==> config.mk <==
export PLATFORM = ihp-sg13g2
export DESIGN_NAME = rv32_mem_stage_flat
export DESIGN_NICKNAME = d
export VERILOG_FILES = /design/src/rtl/rv32_mem_stage_pkg.sv /design/src/rtl/rv32_mem_stage_if.sv /design/src/rtl/rv32_mem_align.sv /design/src/rtl/rv32_mem_stage.sv /design/src/flat_wrapper.sv
export SDC_FILE = /design/constraint.sdc
export NUM_CORES = 1
export LEC_CHECK = 0
export ABC_AREA = 1
export BUFFER_PORTS_ARGS = -buffer_cell sg13g2_buf_4
export CAP_MARGIN = 20
export CORE_ASPECT_RATIO = 0.7
export CORE_MARGIN = 35
export CORE_UTILIZATION = 49
export CTS_CLUSTER_SIZE = 8
export DETAILED_ROUTE_END_ITERATION = 16
export PLACE_DENSITY = 0.86
export SYNTH_ARGS = -nofsm -noshare
export SYNTH_HDL_FRONTEND = slang
export SYNTH_SLANG_ARGS = --single-unit
==> constraint.sdc <==
create_clock -name clk -period 1.9 [get_ports clk]
set_input_delay 0.095 -clock clk [delete_from_list [all_inputs] [get_ports clk]]
set_output_delay 0.095 -clock clk [all_outputs]
set_load 0.02 [all_outputs]
==> src/rtl/rv32_mem_stage_pkg.sv <==
// Shared pipeline types for the RV32 memory stage: memory op codes, the
// exec->mem and mem->writeback buffer structs, and small helper functions.
package rv32_mem_stage_pkg;

    typedef enum logic [3:0] {
        MEM_NONE = 4'd0,
        LB       = 4'd1,
        LH       = 4'd2,
        LW       = 4'd3,
        LBU      = 4'd4,
        LHU      = 4'd5,
        SB       = 4'd6,
        SH       = 4'd7,
        SW       = 4'd8
    } mem_op_t;

    typedef struct packed {
        mem_op_t     mem_op;
        logic [4:0]  rd;
        logic        wb_en;
    } decoded_instr_t;

    typedef struct packed {
        logic [31:0]    instr;
        logic [31:0]    pc;
        decoded_instr_t decoded_instr;
        logic [31:0]    mem_addr;
        logic [31:0]    wb_result;
        logic [31:0]    store_data;
    } exec_buffer_data_t;

    typedef struct packed {
        logic           valid;
        logic [31:0]    instr;
        logic [31:0]    pc;
        decoded_instr_t decoded_instr;
        logic [31:0]    wb_result;
        logic           mem_fault;
    } mem_buffer_data_t;

    function automatic logic isStore(mem_op_t op);
        return (op == SB) || (op == SH) || (op == SW);
    endfunction

    function automatic logic isMemOp(mem_op_t op);
        return (op == LB) || (op == LH) || (op == LW) || (op == LBU) ||
               (op == LHU) || isStore(op);
    endfunction

    function automatic mem_buffer_data_t makeMemData(exec_buffer_data_t e,
                                                     logic [31:0] wb,
                                                     logic fault);
        mem_buffer_data_t m;
        m.valid         = 1'b1;
        m.instr         = e.instr;
        m.pc            = e.pc;
        m.decoded_instr = e.decoded_instr;
        m.wb_result     = wb;
        m.mem_fault     = fault;
        return m;
    endfunction

endpackage

==> src/rtl/rv32_mem_stage_if.sv <==
// Data-memory request/response bus between the memory stage (master) and
// the data memory or bus fabric (slave).
interface rv32_mem_stage_if;

    logic        dmem_req_valid;
    logic        dmem_req_ready;
    logic [31:0] dmem_addr;
    logic        dmem_we;
    logic [3:0]  dmem_be;
    logic [31:0] dmem_wdata;
    logic        dmem_resp_valid;
    logic [31:0] dmem_rdata;

    modport master (
        output dmem_req_valid,
        output dmem_addr,
        output dmem_we,
        output dmem_be,
        output dmem_wdata,
        input  dmem_req_ready,
        input  dmem_resp_valid,
        input  dmem_rdata
    );

    modport slave (
        input  dmem_req_valid,
        input  dmem_addr,
        input  dmem_we,
        input  dmem_be,
        input  dmem_wdata,
        output dmem_req_ready,
        output dmem_resp_valid,
        output dmem_rdata
    );

endinterface

==> src/rtl/rv32_mem_align.sv <==
// Combinational lane logic: load byte/half extraction with sign/zero
// extension, store byte-enable and data replication, alignment checking.
module rv32_mem_align
    import rv32_mem_stage_pkg::*;
(
    input  mem_op_t     mem_op_i,
    input  logic [1:0]  addr_lo_i,
    input  logic [31:0] store_data_i,
    input  logic [31:0] rdata_i,
    output logic [3:0]  be_o,
    output logic [31:0] wdata_o,
    output logic        we_o,
    output logic [31:0] load_data_o,
    output logic        misaligned_o
);

    logic [7:0]  byteSel;
    logic [15:0] halfSel;

    assign byteSel = 8'(rdata_i >> {addr_lo_i, 3'b000});
    assign halfSel = addr_lo_i[1] ? rdata_i[31:16] : rdata_i[15:0];

    // Loads always fetch the full word; the lane is picked out of rdata.
    always_comb begin
        be_o         = 4'b1111;
        wdata_o      = 32'h0;
        we_o         = 1'b0;
        load_data_o  = 32'h0;
        misaligned_o = 1'b0;
        unique case (mem_op_i)
            LB:  load_data_o = {{24{byteSel[7]}}, byteSel};
            LBU: load_data_o = {24'h0, byteSel};
            LH: begin
                load_data_o  = {{16{halfSel[15]}}, halfSel};
                misaligned_o = addr_lo_i[0];
            end
            LHU: begin
                load_data_o  = {16'h0, halfSel};
                misaligned_o = addr_lo_i[0];
            end
            LW: begin
                load_data_o  = rdata_i;
                misaligned_o = |addr_lo_i;
            end
            SB: begin
                we_o    = 1'b1;
                be_o    = 4'b0001 << addr_lo_i;
                wdata_o = {4{store_data_i[7:0]}};
            end
            SH: begin
                we_o         = 1'b1;
                be_o         = addr_lo_i[1] ? 4'b1100 : 4'b0011;
                wdata_o      = {2{store_data_i[15:0]}};
                misaligned_o = addr_lo_i[0];
            end
            SW: begin
                we_o         = 1'b1;
                wdata_o      = store_data_i;
                misaligned_o = |addr_lo_i;
            end
            default: ;
        endcase
    end

endmodule

==> src/rtl/rv32_mem_stage.sv <==
// RV32 memory stage: issues one data-memory access per instruction, stalls
// upstream until the response or a bus timeout, and registers the result.
module rv32_mem_stage
    import rv32_mem_stage_pkg::*;
#(
    parameter int unsigned BUS_TIMEOUT = 255
)
(
    input  logic              clk,
    input  logic              resetn,
    input  exec_buffer_data_t exec_data,
    output mem_buffer_data_t  mem_data,
    output logic              stall,
    rv32_mem_stage_if.master  dmem
);

    localparam int unsigned CW = (BUS_TIMEOUT > 1) ? $clog2(BUS_TIMEOUT) : 1;

    typedef enum logic [1:0] {IDLE, REQ, RESP} state_e;

    state_e           state_q, state_d;
    logic [CW-1:0]    timeoutCnt_q, timeoutCnt_d;
    mem_buffer_data_t memData_q, memData_d;

    mem_op_t     memOp;
    logic [3:0]  alignBe;
    logic [31:0] alignWdata;
    logic        alignWe;
    logic [31:0] loadData;
    logic        misaligned;
    logic        reqValid;
    logic        stallRaw;

    assign memOp = exec_data.decoded_instr.mem_op;

    rv32_mem_align u_align (
        .mem_op_i     (memOp),
        .addr_lo_i    (exec_data.mem_addr[1:0]),
        .store_data_i (exec_data.store_data),
        .rdata_i      (dmem.dmem_rdata),
        .be_o         (alignBe),
        .wdata_o      (alignWdata),
        .we_o         (alignWe),
        .load_data_o  (loadData),
        .misaligned_o (misaligned)
    );

    // Request fields come straight from exec_data, which upstream holds
    // stable while stall is high, so REQ needs no separate request latch.
    always_comb begin
        state_d      = state_q;
        timeoutCnt_d = timeoutCnt_q;
        memData_d    = '0;
        reqValid     = 1'b0;
        stallRaw     = 1'b0;
        unique case (state_q)
            IDLE: begin
                timeoutCnt_d = '0;
                if (!isMemOp(memOp)) begin
                    memData_d = makeMemData(exec_data, exec_data.wb_result, 1'b0);
                end else if (misaligned) begin
                    memData_d = makeMemData(exec_data, 32'h0, 1'b1);
                end else begin
                    reqValid = 1'b1;
                    stallRaw = 1'b1;
                    state_d  = dmem.dmem_req_ready ? RESP : REQ;
                end
            end
            REQ: begin
                reqValid     = 1'b1;
                stallRaw     = 1'b1;
                timeoutCnt_d = '0;
                if (dmem.dmem_req_ready) begin
                    state_d = RESP;
                end
            end
            RESP: begin
                if (dmem.dmem_resp_valid) begin
                    memData_d    = makeMemData(exec_data,
                                               isStore(memOp) ? 32'h0 : loadData,
                                               1'b0);
                    state_d      = IDLE;
                    timeoutCnt_d = '0;
                end else if (timeoutCnt_q == CW'(BUS_TIMEOUT - 1)) begin
                    memData_d    = makeMemData(exec_data, 32'h0, 1'b1);
                    state_d      = IDLE;
                    timeoutCnt_d = '0;
                end else begin
                    stallRaw     = 1'b1;
                    timeoutCnt_d = timeoutCnt_q + CW'(1);
                end
            end
            default: state_d = IDLE;
        endcase
    end

    always_ff @(posedge clk or negedge resetn) begin
        if (!resetn) begin
            state_q      <= IDLE;
            timeoutCnt_q <= '0;
            memData_q    <= '0;
        end else begin
            state_q      <= state_d;
            timeoutCnt_q <= timeoutCnt_d;
            memData_q    <= memData_d;
        end
    end

    // Gating with resetn keeps the handshake quiet while reset is asserted,
    // even if exec_data still carries a memory op.
    assign stall               = resetn & stallRaw;
    assign dmem.dmem_req_valid = resetn & reqValid;
    assign dmem.dmem_addr      = {exec_data.mem_addr[31:2], 2'b00};
    assign dmem.dmem_we        = alignWe;
    assign dmem.dmem_be        = alignBe;
    assign dmem.dmem_wdata     = alignWdata;
    assign mem_data            = memData_q;

endmodule

==> src/flat_wrapper.sv <==
// flat-port wrapper written by rule: the top's interface ports become plain ports
module rv32_mem_stage_flat import rv32_mem_stage_pkg::*;
#(
    parameter int unsigned BUS_TIMEOUT = 255
)
  (clk, resetn, exec_data, mem_data, stall, dmem_dmem_req_valid, dmem_dmem_addr, dmem_dmem_we, dmem_dmem_be, dmem_dmem_wdata, dmem_dmem_req_ready, dmem_dmem_resp_valid, dmem_dmem_rdata);
  rv32_mem_stage_if dmem_i ();
  input  logic clk;
  input  logic resetn;
  input  exec_buffer_data_t exec_data;
  output mem_buffer_data_t mem_data;
  output logic stall;
  output wire logic [$bits(dmem_i.dmem_req_valid)-1:0] dmem_dmem_req_valid;
  output wire logic [$bits(dmem_i.dmem_addr)-1:0] dmem_dmem_addr;
  output wire logic [$bits(dmem_i.dmem_we)-1:0] dmem_dmem_we;
  output wire logic [$bits(dmem_i.dmem_be)-1:0] dmem_dmem_be;
  output wire logic [$bits(dmem_i.dmem_wdata)-1:0] dmem_dmem_wdata;
  input wire logic [$bits(dmem_i.dmem_req_ready)-1:0] dmem_dmem_req_ready;
  input wire logic [$bits(dmem_i.dmem_resp_valid)-1:0] dmem_dmem_resp_valid;
  input wire logic [$bits(dmem_i.dmem_rdata)-1:0] dmem_dmem_rdata;
  assign dmem_dmem_req_valid = dmem_i.dmem_req_valid;
  assign dmem_dmem_addr = dmem_i.dmem_addr;
  assign dmem_dmem_we = dmem_i.dmem_we;
  assign dmem_dmem_be = dmem_i.dmem_be;
  assign dmem_dmem_wdata = dmem_i.dmem_wdata;
  assign dmem_i.dmem_req_ready = dmem_dmem_req_ready;
  assign dmem_i.dmem_resp_valid = dmem_dmem_resp_valid;
  assign dmem_i.dmem_rdata = dmem_dmem_rdata;
  rv32_mem_stage #(.BUS_TIMEOUT(BUS_TIMEOUT)) u_core (.clk(clk), .resetn(resetn), .exec_data(exec_data), .mem_data(mem_data), .stall(stall), .dmem(dmem_i));
endmodule
==> summary.md, run 1 <==
| Metric | Value |
|---|---|
| Status | finished, violations left |
| Failing checks | fanout limit |
| Total wire length | 48,100 µm |
| Vias | 7,148 |
| Metal4 WL | 4000 µm |
| CTS root buffer | buf_8 |
| CP Capture Type | flip-flop |
| Internal Power | 8170 µW |
| Antenna-violating nets left | 0 |
| Comb pwr share | 0.269 |
| Synth Instances | 668 |
| Worst EP arrival | 2.05 ns |
| Syn Std Cell Area | 10,700 µm² |
| CTS sink cnt | 118 |
| Syn_area_per_cell | 16.1 µm² |
| Worst Tran Pin Value | 0.283 ns |
| Final min period | 1.81 ns |
| Post-CTS Setup Bufs | 0 |
| Die height | 194 µm |
| Length of the first detailed-routing pass in iterations | 5 |
| Max Clock Skew | 0.0164 ns |
| #FFs+latches synth | 118 |
| Worst EP required | 2.14 ns |
| Max-fanout violation count | 1 |
| Initial antenna violation count | 0 |
| DR iter-0 viols | 673 |
| Clock Power Share | 0.327 |
| Reg2reg setup slack | 0.24 ns |
| NumNets Final | 1,372 |
| Initial Util | 0.502 |
| Switching share of total power | 0.266 |
| Die area | 47,800 µm² |
| Die W | 247 µm |
| Port bufs | 322 |
| Max clock buf depth | 3 |
| Pwr Density | 597 nW/µm² |
| Synth warn | 1 |
| Critical Path Fanout Max | 8 |
| Tap Count | 0 |
| Final setup fails | 0 |
| Hold path depth | 5 |
| Total of max-cap violations | 0 |
| R2R depth | 6 |
| Total CTS buffers | 49 |
| Top Ports | 385 |
| H-tree depth | 5 |
| Final core occ | 0.873 |
| Metal3 WL | 19,700 µm |
| Max frequency | 0.552 GHz |
| Critical path class | primary input to flip-flop |
| Post-synthesis sequential area ratio | 0.539 |
| Rows | 32 |
| Gr ovfl total | 0 |
| Startpoint type of the worst setup path | primary input |
| Worst reg2reg path endpoint | u_core.mem_data[6] |
| First-pass GRT wire length | 66,100 µm |
| Reg-to-reg startpoint | u_core.state_q[1] |
| Most frequent cells in the layout | buf_4 (324), nand2_1 (173), dfrbpq_1 (118) |
| Seq pwr share | 0.404 |
| WL Metal2 | 24,400 µm |
| Setup TNS | 0 ns |
| Min-Delay Endpoint | u_core.mem_data[32] |
| Overall Global Routing Usage | 0.129 |
| Clock Latency Late Sink | 0.37 ns |
| Peak supply drop | 0.00643 V |
| Area delta synth->final | 73.8% |
| Min-delay src | dmem_dmem_rdata[31] |
| GP Congestion | 0.620 |
| Via/cell ratio | 6.09 |
| Share of cells above drive strength 1 | 0.388 |
| Final Hold Violating Endpoints | 0 |
| Commonest non-fill, non-tap cell in the layout | buf_4 |
| Slew headroom | 0.887 |
| Vias in the first global route | 7,059 |
| Distinct cells, synth | 27 |
| Hold Path Class | primary input to flip-flop |
| Core area | 21,400 µm² |
| RSZ-0062 raised after global routing | false |
| CTS tree | done |
| Ant diodes | 0 |
| Leak | 0.429 µW |
| Top_reg_cell synth | dfrbpq_1 |
| Final period util | 0.953 |
| Final Max Slew Viols | 0 |
| Worst-path clk slew | 0.03 ns |
| Number of remaining DRC errors | 0 |
| Switch Pwr | 2970 µW |
| Hpwl dp | 30,000 µm |
| WL/cell | 41.0 µm |
| Pin count of the biggest net entering global routing | 17 |
| Fillers | 567 |
==> state kept, by name (all words and copies together) (netlist names) <==
name,cells
u_core.timeoutCnt_q,8
u_core.mem_data,108
u_core.state_q,2
==> worst max-delay path, cell delays in order <==
cell and delay (ns):
dlygate4sd3_1 0.37, buf_4 0.10, nor2_2 0.08, nand3_1 0.17, inv_2 0.14, buf_1 0.21, buf_1 0.23, nand2_1 0.10
nand3_1 0.07, nand2_1 0.06, nand2_1 0.04, dlygate4sd3_1 0.39
==> synthesized netlist by cell type (6+ instances only) <==
library cell / number / share of area
nand2_1: 173 / 0.12
nor2b_2: 57 / 0.067
mux2_1: 7 / 0.012
a22oi_1: 16 / 0.016
buf_16: 6 / 0.025
nor2_2: 9 / 0.0091
buf_1: 44 / 0.030
nand2b_1: 23 / 0.019
nor2b_1: 18 / 0.015
o21ai_1: 37 / 0.031
nand3_1: 34 / 0.029
a21oi_1: 10 / 0.0085
buf_2: 6 / 0.0051
inv_1: 58 / 0.029
nor2_1: 30 / 0.020
dfrbpq_1: 118 / 0.54
==> routing by layer <==
layer   share of wire  global-route usage  up-vias
Metal1              -                   -     3140
Metal3           0.41               0.187      520
Metal5         0.0019                   0        -
Metal4          0.083              0.0168       14
Metal2           0.51               0.332     3474
==> timing repair <==
action                                 in CTS  in global routing
setup endpoints to repair                   0                  2
resized for setup                           0                  3
endpoints found under the hold margin     107                  0
hold buffers                              114                  0
==> worst max path at each step <==
stage,cells after the start,end,slack (ns),startpoint
after floorplan,11,u_core.mem_data[17],0.93,exec_data[65]
after global placement,12,u_core.mem_data[105],0.56,exec_data[105]
after detailed placement,14,u_core.mem_data[55],0.40,exec_data[105]
after CTS,11,dmem_dmem_wdata[16],0.14,exec_data[103]
after global routing,10,dmem_dmem_wdata[27],0.03,exec_data[103]
final,12,u_core.mem_data[10],0.09,exec_data[105]
==> final cells by class <==
cell class / instances / area, µm² / share of cell area
multi-input combinational: 425 / 3830 / 0.206
tie: 2 / 14.5 / 0.000778
clock inverter: 10 / 54.4 / 0.00292
sequential: 118 / 5780 / 0.310
clock buffer: 49 / 1500 / 0.0806
timing repair buffer: 508 / 7110 / 0.381
inverter: 62 / 352 / 0.0189
==> metrics by stage <==
stage / worst slack, ns / hold slack (ns) / cell area (µm²) / instances / total power (µW)
after floorplan: 0.930 / 0.179 / 10700 / 669 / 5900
after global placement: 0.557 / 0.190 / 15200 / 1000 / 7040
after detailed placement: 0.404 / 0.190 / 15200 / 1001 / 7100
after CTS: 0.138 / 0.000568 / 18600 / 1174 / 10800
after global routing: 0.0286 / 0.0293 / 18700 / 1174 / 11500
final: 0.0894 / 0.0274 / 18700 / 1174 / 11100
==> power by group through the flow <==
stage / Sequential (µW) / Combinational [µW] / Clock (µW)
final: 4500 / 3000 / 3640
after global routing: 4530 / 3180 / 3740
after CTS: 4450 / 2870 / 3520
after detailed placement: 4470 / 2630 / 0
after global placement: 4450 / 2590 / 0
after floorplan: 4800 / 1100 / 0
==> cell families (layout without fill, tap and decap cells) <==
logic type | Yosys count | after routing | synth area share
simple gates | 353 | 353 | 0.286
other cells | 1 | 2 | 0.000676
buf+inv | 124 | 629 | 0.104
xor+xnor | 2 | 2 | 0.00271
mux | 7 | 7 | 0.0118
flops | 118 | 118 | 0.539
compound gates | 63 | 63 | 0.0559
No activity file was read; power rests on OpenSTA's default activity.
==> run 2: changes to the inputs <==
- CORE_MARGIN: 35 -> 22
- CTS_CLUSTER_DIAMETER: default -> 150
==> run 2 against run 1 <==
The flow still finishes with violations (fanout limit); total power down 1.8%; clock skew down 0.0016 ns; sequential share of layout area up 0.26 points; critical path depth increased by 3; via count decreased by 3.2%; first-iteration DRC count fell by 4.8%; non-clock buffer count decreased by 11; worst setup slack better by 0.019 ns; clock power hardly changed; die area is 23% lower; combinational power fell by 6%; flip-flop and latch count stayed put; highest routed layer unchanged.
==> summary.md, run 2 (same netlist as run 1, synthesis figures left out) <==
| Metric | Value |
|---|---|
| Via/cell ratio | 5.95 (-2.3%) |
| Core area | 21,400 µm² (unchanged) |
| CP Cell Sequence | dlygate4sd3_1, buf_4, inv_4, nor2_1, inv_1, nor2_1, nor2_2, nand2_2, nand2_1, nand2_1, nand2_1, nand2_1, nand2_1, nand2_1, dlygate4sd3_1 |
| Max clock buf depth | 3 (unchanged) |
| Worst-path clk slew | 0.03 ns (about the same) |
| R2R depth | 7 (+1) |
| Reg2reg setup slack | 0.22 ns (-0.02 ns) |
| Initial Util | 0.502 (unchanged) |
| Top Ports | 385 (unchanged) |
| Pin count of the biggest net entering global routing | 17 (unchanged) |
| Largest register FFs | 108 (unchanged) |
| Slew headroom | 0.862 (-0.0247) |
| RSZ-0062 raised after global routing | false |
| Most frequent cells in the layout | buf_4 (322), nand2_1 (173), dfrbpq_1 (118) |
| Hold_buf cts | 112 (-1.8%) |
| Failing checks | fanout limit |
| Multi-input logic area | 3830 µm² (about the same) |
| Die height | 168 µm (-13%) |
| Hold path depth | 4 (-1) |
| Post-CTS Setup Bufs | 0 (unchanged) |
| Rows | 32 (unchanged) |
| Reg-to-reg startpoint | u_core.state_q[0] |
| Startpoint type of the worst setup path | primary input |
| CP bufs+invs | 5 (-1) |
| Pwr Density | 591 nW/µm² (-1.0%) |
| Min-delay src | dmem_dmem_resp_valid |
| GP Congestion | 0.612 (-1.4%) |
| Total wire length | 41,900 µm (-13%) |
| Crit path top cell by count | nand2_1 |
| Total of max-cap violations | 0 (unchanged) |
| Final Hold Violating Endpoints | 0 (unchanged) |
| Worst reg2reg path endpoint | u_core.mem_data[13] |
| Tap Count | 0 (unchanged) |
| Final Max Slew Viols | 0 (unchanged) |
| First-pass GRT wire length | 59,600 µm (-9.9%) |
| Slowest CP cell | dlygate4sd3_1 |
| Gr ovfl total | 0 (unchanged) |
| Worst EP arrival | 2.04 ns (about the same) |
| Max frequency | 0.558 GHz (+1.0%) |
| Critical Path Fanout Max | 7 (-1) |
| Largest delay share family, worst path | buffers and inverters |
| Peak supply drop | 0.00850 V (+32%) |
| CTS root buffer | buf_8 |
| Final min period | 1.79 ns (-0.0187 ns) |
| Final setup fails | 0 (unchanged) |
| Setup TNS | 0 ns (unchanged) |
| Number of remaining DRC errors | 0 (unchanged) |
| Critical path class | primary input to flip-flop |
| Max-fanout violation count | 1 (unchanged) |
| Area delta synth->final | 72.4% |
| Leak | 0.426 µW (-0.74%) |
| H-tree depth | 5 (unchanged) |
| Overall Global Routing Usage | 0.148 (+0.0192) |
| Status | finished, violations left |
| Hpwl dp | 26,200 µm (-13%) |
| Ant diodes | 0 (unchanged) |
| Port bufs | 322 (unchanged) |
| Min-Delay Endpoint | u_core.mem_data[0] |
| Clock Latency Late Sink | 0.37 ns (about the same) |
| Worst EP required | 2.14 ns (about the same) |
| Die W | 221 µm (-11%) |
| CTS tree | done |
| Final period util | 0.943 (-0.00986) |
| WL/cell | 36.1 µm (-12%) |
| CTS sink cnt | 118 (unchanged) |
| Vias | 6,919 (-3.2%) |
| Overall Power | 10,900 µW (-1.8%) |
| Initial antenna violation count | 0 (unchanged) |
| Max Clock Skew | 0.0148 ns (-0.00159 ns) |
| Vias in the first global route | 6,942 (-1.7%) |
| Total CTS buffers | 49 (unchanged) |
| Share of cells above drive strength 1 | 0.385 (-0.00235) |
| Slowest cell delay on critical path | 0.41 ns (+0.02 ns) |
| Commonest non-fill, non-tap cell in the layout | buf_4 |
| NumNets Final | 1,361 (-0.80%) |
| CP Capture Type | flip-flop |
| Length of the first detailed-routing pass in iterations | 5 (unchanged) |
| DR iter-0 viols | 641 (-4.8%) |
| Fillers | 618 (+9.0%) |
| Worst Tran Pin Value | 0.345 ns (+0.0620 ns) |
| Die area | 37,100 µm² (-23%) |
| Hold Path Class | primary input to flip-flop |
| CTS resizes | 0 (unchanged) |
| Antenna-violating nets left | 0 (unchanged) |
| Storage element area | 5780 µm² (unchanged) |
run 2: cell types whose count changed in the layout (fill, tap and decap cells not counted), sizes merged:
| cell | previous run | this run |
|---|---|---|
| buf | 443 | 434 |
| dlygate4sd3 | 114 | 112 |
run 2: where the power goes:
part	total [µW]	switching [µW]	internal (µW)
clock	3630	1120	2510
sequential	4500	202	4300
combinational	2810	1540	1270
run 2: worst max path at each step:
stage	slack (ns)	start	cells after the start	endpoint
final	0.11	exec_data[104]	15	u_core.mem_data[5]
after global routing	0.03	exec_data[104]	15	u_core.mem_data[5]
after CTS	0.25	exec_data[104]	12	dmem_dmem_wdata[0]
after detailed placement	0.49	exec_data[104]	13	u_core.mem_data[44]
after global placement	0.56	exec_data[104]	13	u_core.mem_data[45]
after floorplan	0.93	exec_data[65]	11	u_core.mem_data[17]
run 2: per-layer routing:
metal,routed length (µm),up-vias,GRT usage
Metal1,-,3123,-
Metal3,16600,440,0.207
Metal5,34,-,0
Metal4,3540,10,0.0226
Metal2,21800,3346,0.387
run 2: stage by stage:
| step | instance area (µm²) | setup slack (ns) | utilization | hold slack [ns] | instances |
|---|---|---|---|---|---|
| floorplan | 10700 | 0.930 | - | 0.179 | 669 |
| global placement | 15100 | 0.556 | 0.707 | 0.190 | 992 |
| detailed placement | 15100 | 0.492 | 0.707 | 0.190 | 992 |
| CTS | 18500 | 0.247 | 0.866 | 0.00416 | 1163 |
| global route | 18500 | 0.0303 | 0.866 | 0.0189 | 1163 |
| finish | 18500 | 0.108 | 0.866 | 0.0127 | 1163 |
run 2: worst reg2reg max path: cells and delay by family (launching register included):
kind / cells / stage delay (ns)
buffers and inverters: 4 / 0.98
DFF: 1 / 0.17
and+or+nand+nor: 3 / 0.41
run 2: area by class of cell:
| class | instances | area share |
|---|---|---|
| sequential | 118 | 0.312 |
| clock inverter | 10 | 0.00294 |
| clock buffer | 49 | 0.0813 |
| timing repair buffer | 497 | 0.376 |
| multi-input combinational | 425 | 0.207 |
| tie | 2 | 0.000785 |
| inverter | 62 | 0.0190 |
==> run 3: changes to the inputs <==
- MAX_ROUTING_LAYER: default -> Metal4
==> run 3 against run 2 <==
The flow still finishes with violations (fanout limit); maximum frequency up 0.80%; combinational power is essentially flat; critical path depth did not move; clock skew increased by 0.0017 ns; sequential share of layout area unchanged; first-iteration DRC count down 5.9%; largest cell class unchanged.
==> summary.md, run 3 (same netlist as run 1, synthesis figures left out) <==
| Metric | Value |
|---|---|
| Crit path depth | 15 (unchanged) |
| Port bufs | 322 (unchanged) |
| Slowest CP cell | dlygate4sd3_1 |
| Antenna-violating nets left | 0 (unchanged) |
| Die W | 221 µm (unchanged) |
| Area delta synth->final | 72.4% (unchanged) |
| Total of max-cap violations | 0 (unchanged) |
| Critical Path Fanout Max | 7 (unchanged) |
| Worst EP arrival | 2.02 ns (-0.02 ns) |
| First-pass GRT wire length | 59,800 µm (+0.29%) |
| Pin count of the biggest net entering global routing | 17 (unchanged) |
| Length of the first detailed-routing pass in iterations | 6 (+1) |
| R2R depth | 7 (unchanged) |
| Worst reg2reg path endpoint | u_core.mem_data[13] |
| Top Ports | 385 (unchanged) |
| GP Congestion | 0.770 (+26%) |
| Worst Tran Pin Value | 0.357 ns (+0.0116 ns) |
| Worst EP required | 2.14 ns (about the same) |
| Post-CTS Setup Bufs | 0 (unchanged) |
| NumNets Final | 1,361 (unchanged) |
| Initial Util | 0.502 (unchanged) |
| Number of remaining DRC errors | 0 (unchanged) |
| Setup TNS | 0 ns (unchanged) |
| Overall Global Routing Usage | 0.206 (+0.0573) |
| Final min period | 1.78 ns (-0.0143 ns) |
| Critical path class | primary input to flip-flop |
| Area of placed instances | 15,100 µm² (unchanged) |
| Crit path top cell by count | nand2_1 |
| CP Cell Sequence | dlygate4sd3_1, buf_4, inv_4, nor2_1, inv_1, nor2_1, nor2_2, nand2_2, nand2_1, nand2_1, nand2_1, nand2_1, nand2_1, nand2_1, dlygate4sd3_1 |
| Initial antenna violation count | 0 (unchanged) |
| CTS sink cnt | 118 (unchanged) |
| H-tree depth | 5 (unchanged) |
| Largest delay share family, worst path | buffers and inverters |
| CTS root buffer | buf_8 |
| WL Metal2 | 21,800 µm (+0.39%) |
| Max-fanout violation count | 1 (unchanged) |
| Final instance area | 18,500 µm² (unchanged) |
| Tap Count | 0 (unchanged) |
| Commonest non-fill, non-tap cell in the layout | buf_4 |
| Reg2reg setup slack | 0.22 ns (about the same) |
| Status | finished, violations left |
| Max frequency | 0.563 GHz (+0.80%) |
| Final Hold Violating Endpoints | 0 (unchanged) |
| Rows | 32 (unchanged) |
| Slew headroom | 0.858 (-0.00464) |
| Core area | 21,400 µm² (unchanged) |
| CTS resizes | 0 (unchanged) |
| CP startpoint | exec_data[104] |
| DR iter-0 viols | 603 (-5.9%) |
| Clock Latency Late Sink | 0.37 ns (about the same) |
| Worst-path clk slew | 0.03 ns (about the same) |
| Share of cells above drive strength 1 | 0.385 (unchanged) |
| Hpwl dp | 26,200 µm (unchanged) |
| Final Max Slew Viols | 0 (unchanged) |
| Largest register FFs | 108 (unchanged) |
| WL/cell | 36.1 µm (about the same) |
| Max Clock Skew | 0.0166 ns (+0.00171 ns) |
| GR Util Metal2 | 0.389 (+0.00251) |
| Pwr Density | 591 nW/µm² (about the same) |
| Final setup fails | 0 (unchanged) |
| Leak | 0.426 µW (unchanged) |
| Global route hottest layer | Metal2 |
| CP bufs+invs | 5 (unchanged) |
| Die area | 37,100 µm² (unchanged) |
| Metal4 WL | 3460 µm (-2.2%) |
| Most frequent cells in the layout | buf_4 (322), nand2_1 (173), dfrbpq_1 (118) |
| GR Util Metal3 | 0.207 (-0.000279) |
| Slowest cell delay on critical path | 0.41 ns (about the same) |
| Final period util | 0.936 (-0.00750) |
| Vias | 6,874 (-0.65%) |
| RSZ-0062 raised after global routing | false |
| Peak supply drop | 0.00846 V (-0.51%) |
| Worst setup path endpoint | u_core.mem_data[5] |
| CP Capture Type | flip-flop |
| Vias in the first global route | 6,959 (+0.24%) |
| Hold Path Class | primary input to flip-flop |
| Total CTS buffers | 49 (unchanged) |
| Die height | 168 µm (unchanged) |
| Startpoint type of the worst setup path | primary input |
| Ant diodes | 0 (unchanged) |
| CTS tree | done |
| Via/cell ratio | 5.91 (-0.65%) |
| Total wire length | 42,000 µm (about the same) |
| Gr ovfl total | 0 (unchanged) |
| Failing checks | fanout limit |
| Metal3 WL | 16,700 µm (+0.36%) |
| Metal4 GRT Util | 0.0208 (-0.00179) |
| Max clock buf depth | 3 (unchanged) |
| Reg-to-reg startpoint | u_core.state_q[0] |
## run 3: worst min path at each step
stage | end | startpoint | slack (ns) | cells after the start
after global routing | u_core.mem_data[32] | dmem_dmem_rdata[31] | 0.02 | 5
after detailed placement | dmem_dmem_addr[27] | exec_data[91] | 0.19 | 0
after global placement | dmem_dmem_addr[27] | exec_data[91] | 0.19 | 0
after CTS | u_core.mem_data[19] | dmem_dmem_rdata[18] | 0.004 | 5
after floorplan | u_core.mem_data[41] | exec_data[104] | 0.18 | 2
final | u_core.mem_data[0] | dmem_dmem_resp_valid | 0.01 | 4
## run 3: repair_timing
action	CTS	global route
hold buffers	112	0
endpoints found under the setup margin	0	0
endpoints found under the hold margin	109	0
## run 3: final cells by class
class / count / area (µm²)
clock buffer: 49 / 1500
tie: 2 / 14.5
timing repair buffer: 497 / 6970
inverter: 62 / 352
sequential: 118 / 5780
clock inverter: 10 / 54.4
fill: 618 / 2860
multi-input combinational: 425 / 3830
## run 3: layer usage
metal   part of all wire  vias up
Metal5                 0        -
Metal4             0.082        0
Metal3              0.40      441
Metal2              0.52     3304
Metal1                 -     3129
## run 3: through the flow
step | setup WS (ns) | hold slack (ns) | power (µW) | instances | util
6_report | 0.122 | 0.0122 | 10900 | 1163 | 0.866
2_1_floorplan | 0.930 | 0.179 | 5900 | 669 | -
3_5_place_dp | 0.492 | 0.190 | 6960 | 992 | 0.707
3_3_place_gp | 0.556 | 0.190 | 6900 | 992 | 0.707
5_1_grt | 0.0314 | 0.0177 | 11300 | 1163 | 0.866
4_1_cts | 0.247 | 0.00416 | 10700 | 1163 | 0.866
## run 3: tightest hold or removal path, delay by kind of cell
family | cells | cell delay (ns)
buffers and inverters | 2 | 0.13
AOI/OAI and AO/OA | 1 | 0.05
and+or+nand+nor | 1 | 0.05
## run 3: report_power, final
part	total [µW]	internal (µW)	switching, µW
registers	4500	4300	199
clock network	3620	2510	1110
logic	2810	1270	1540
total	10900	8080	2850
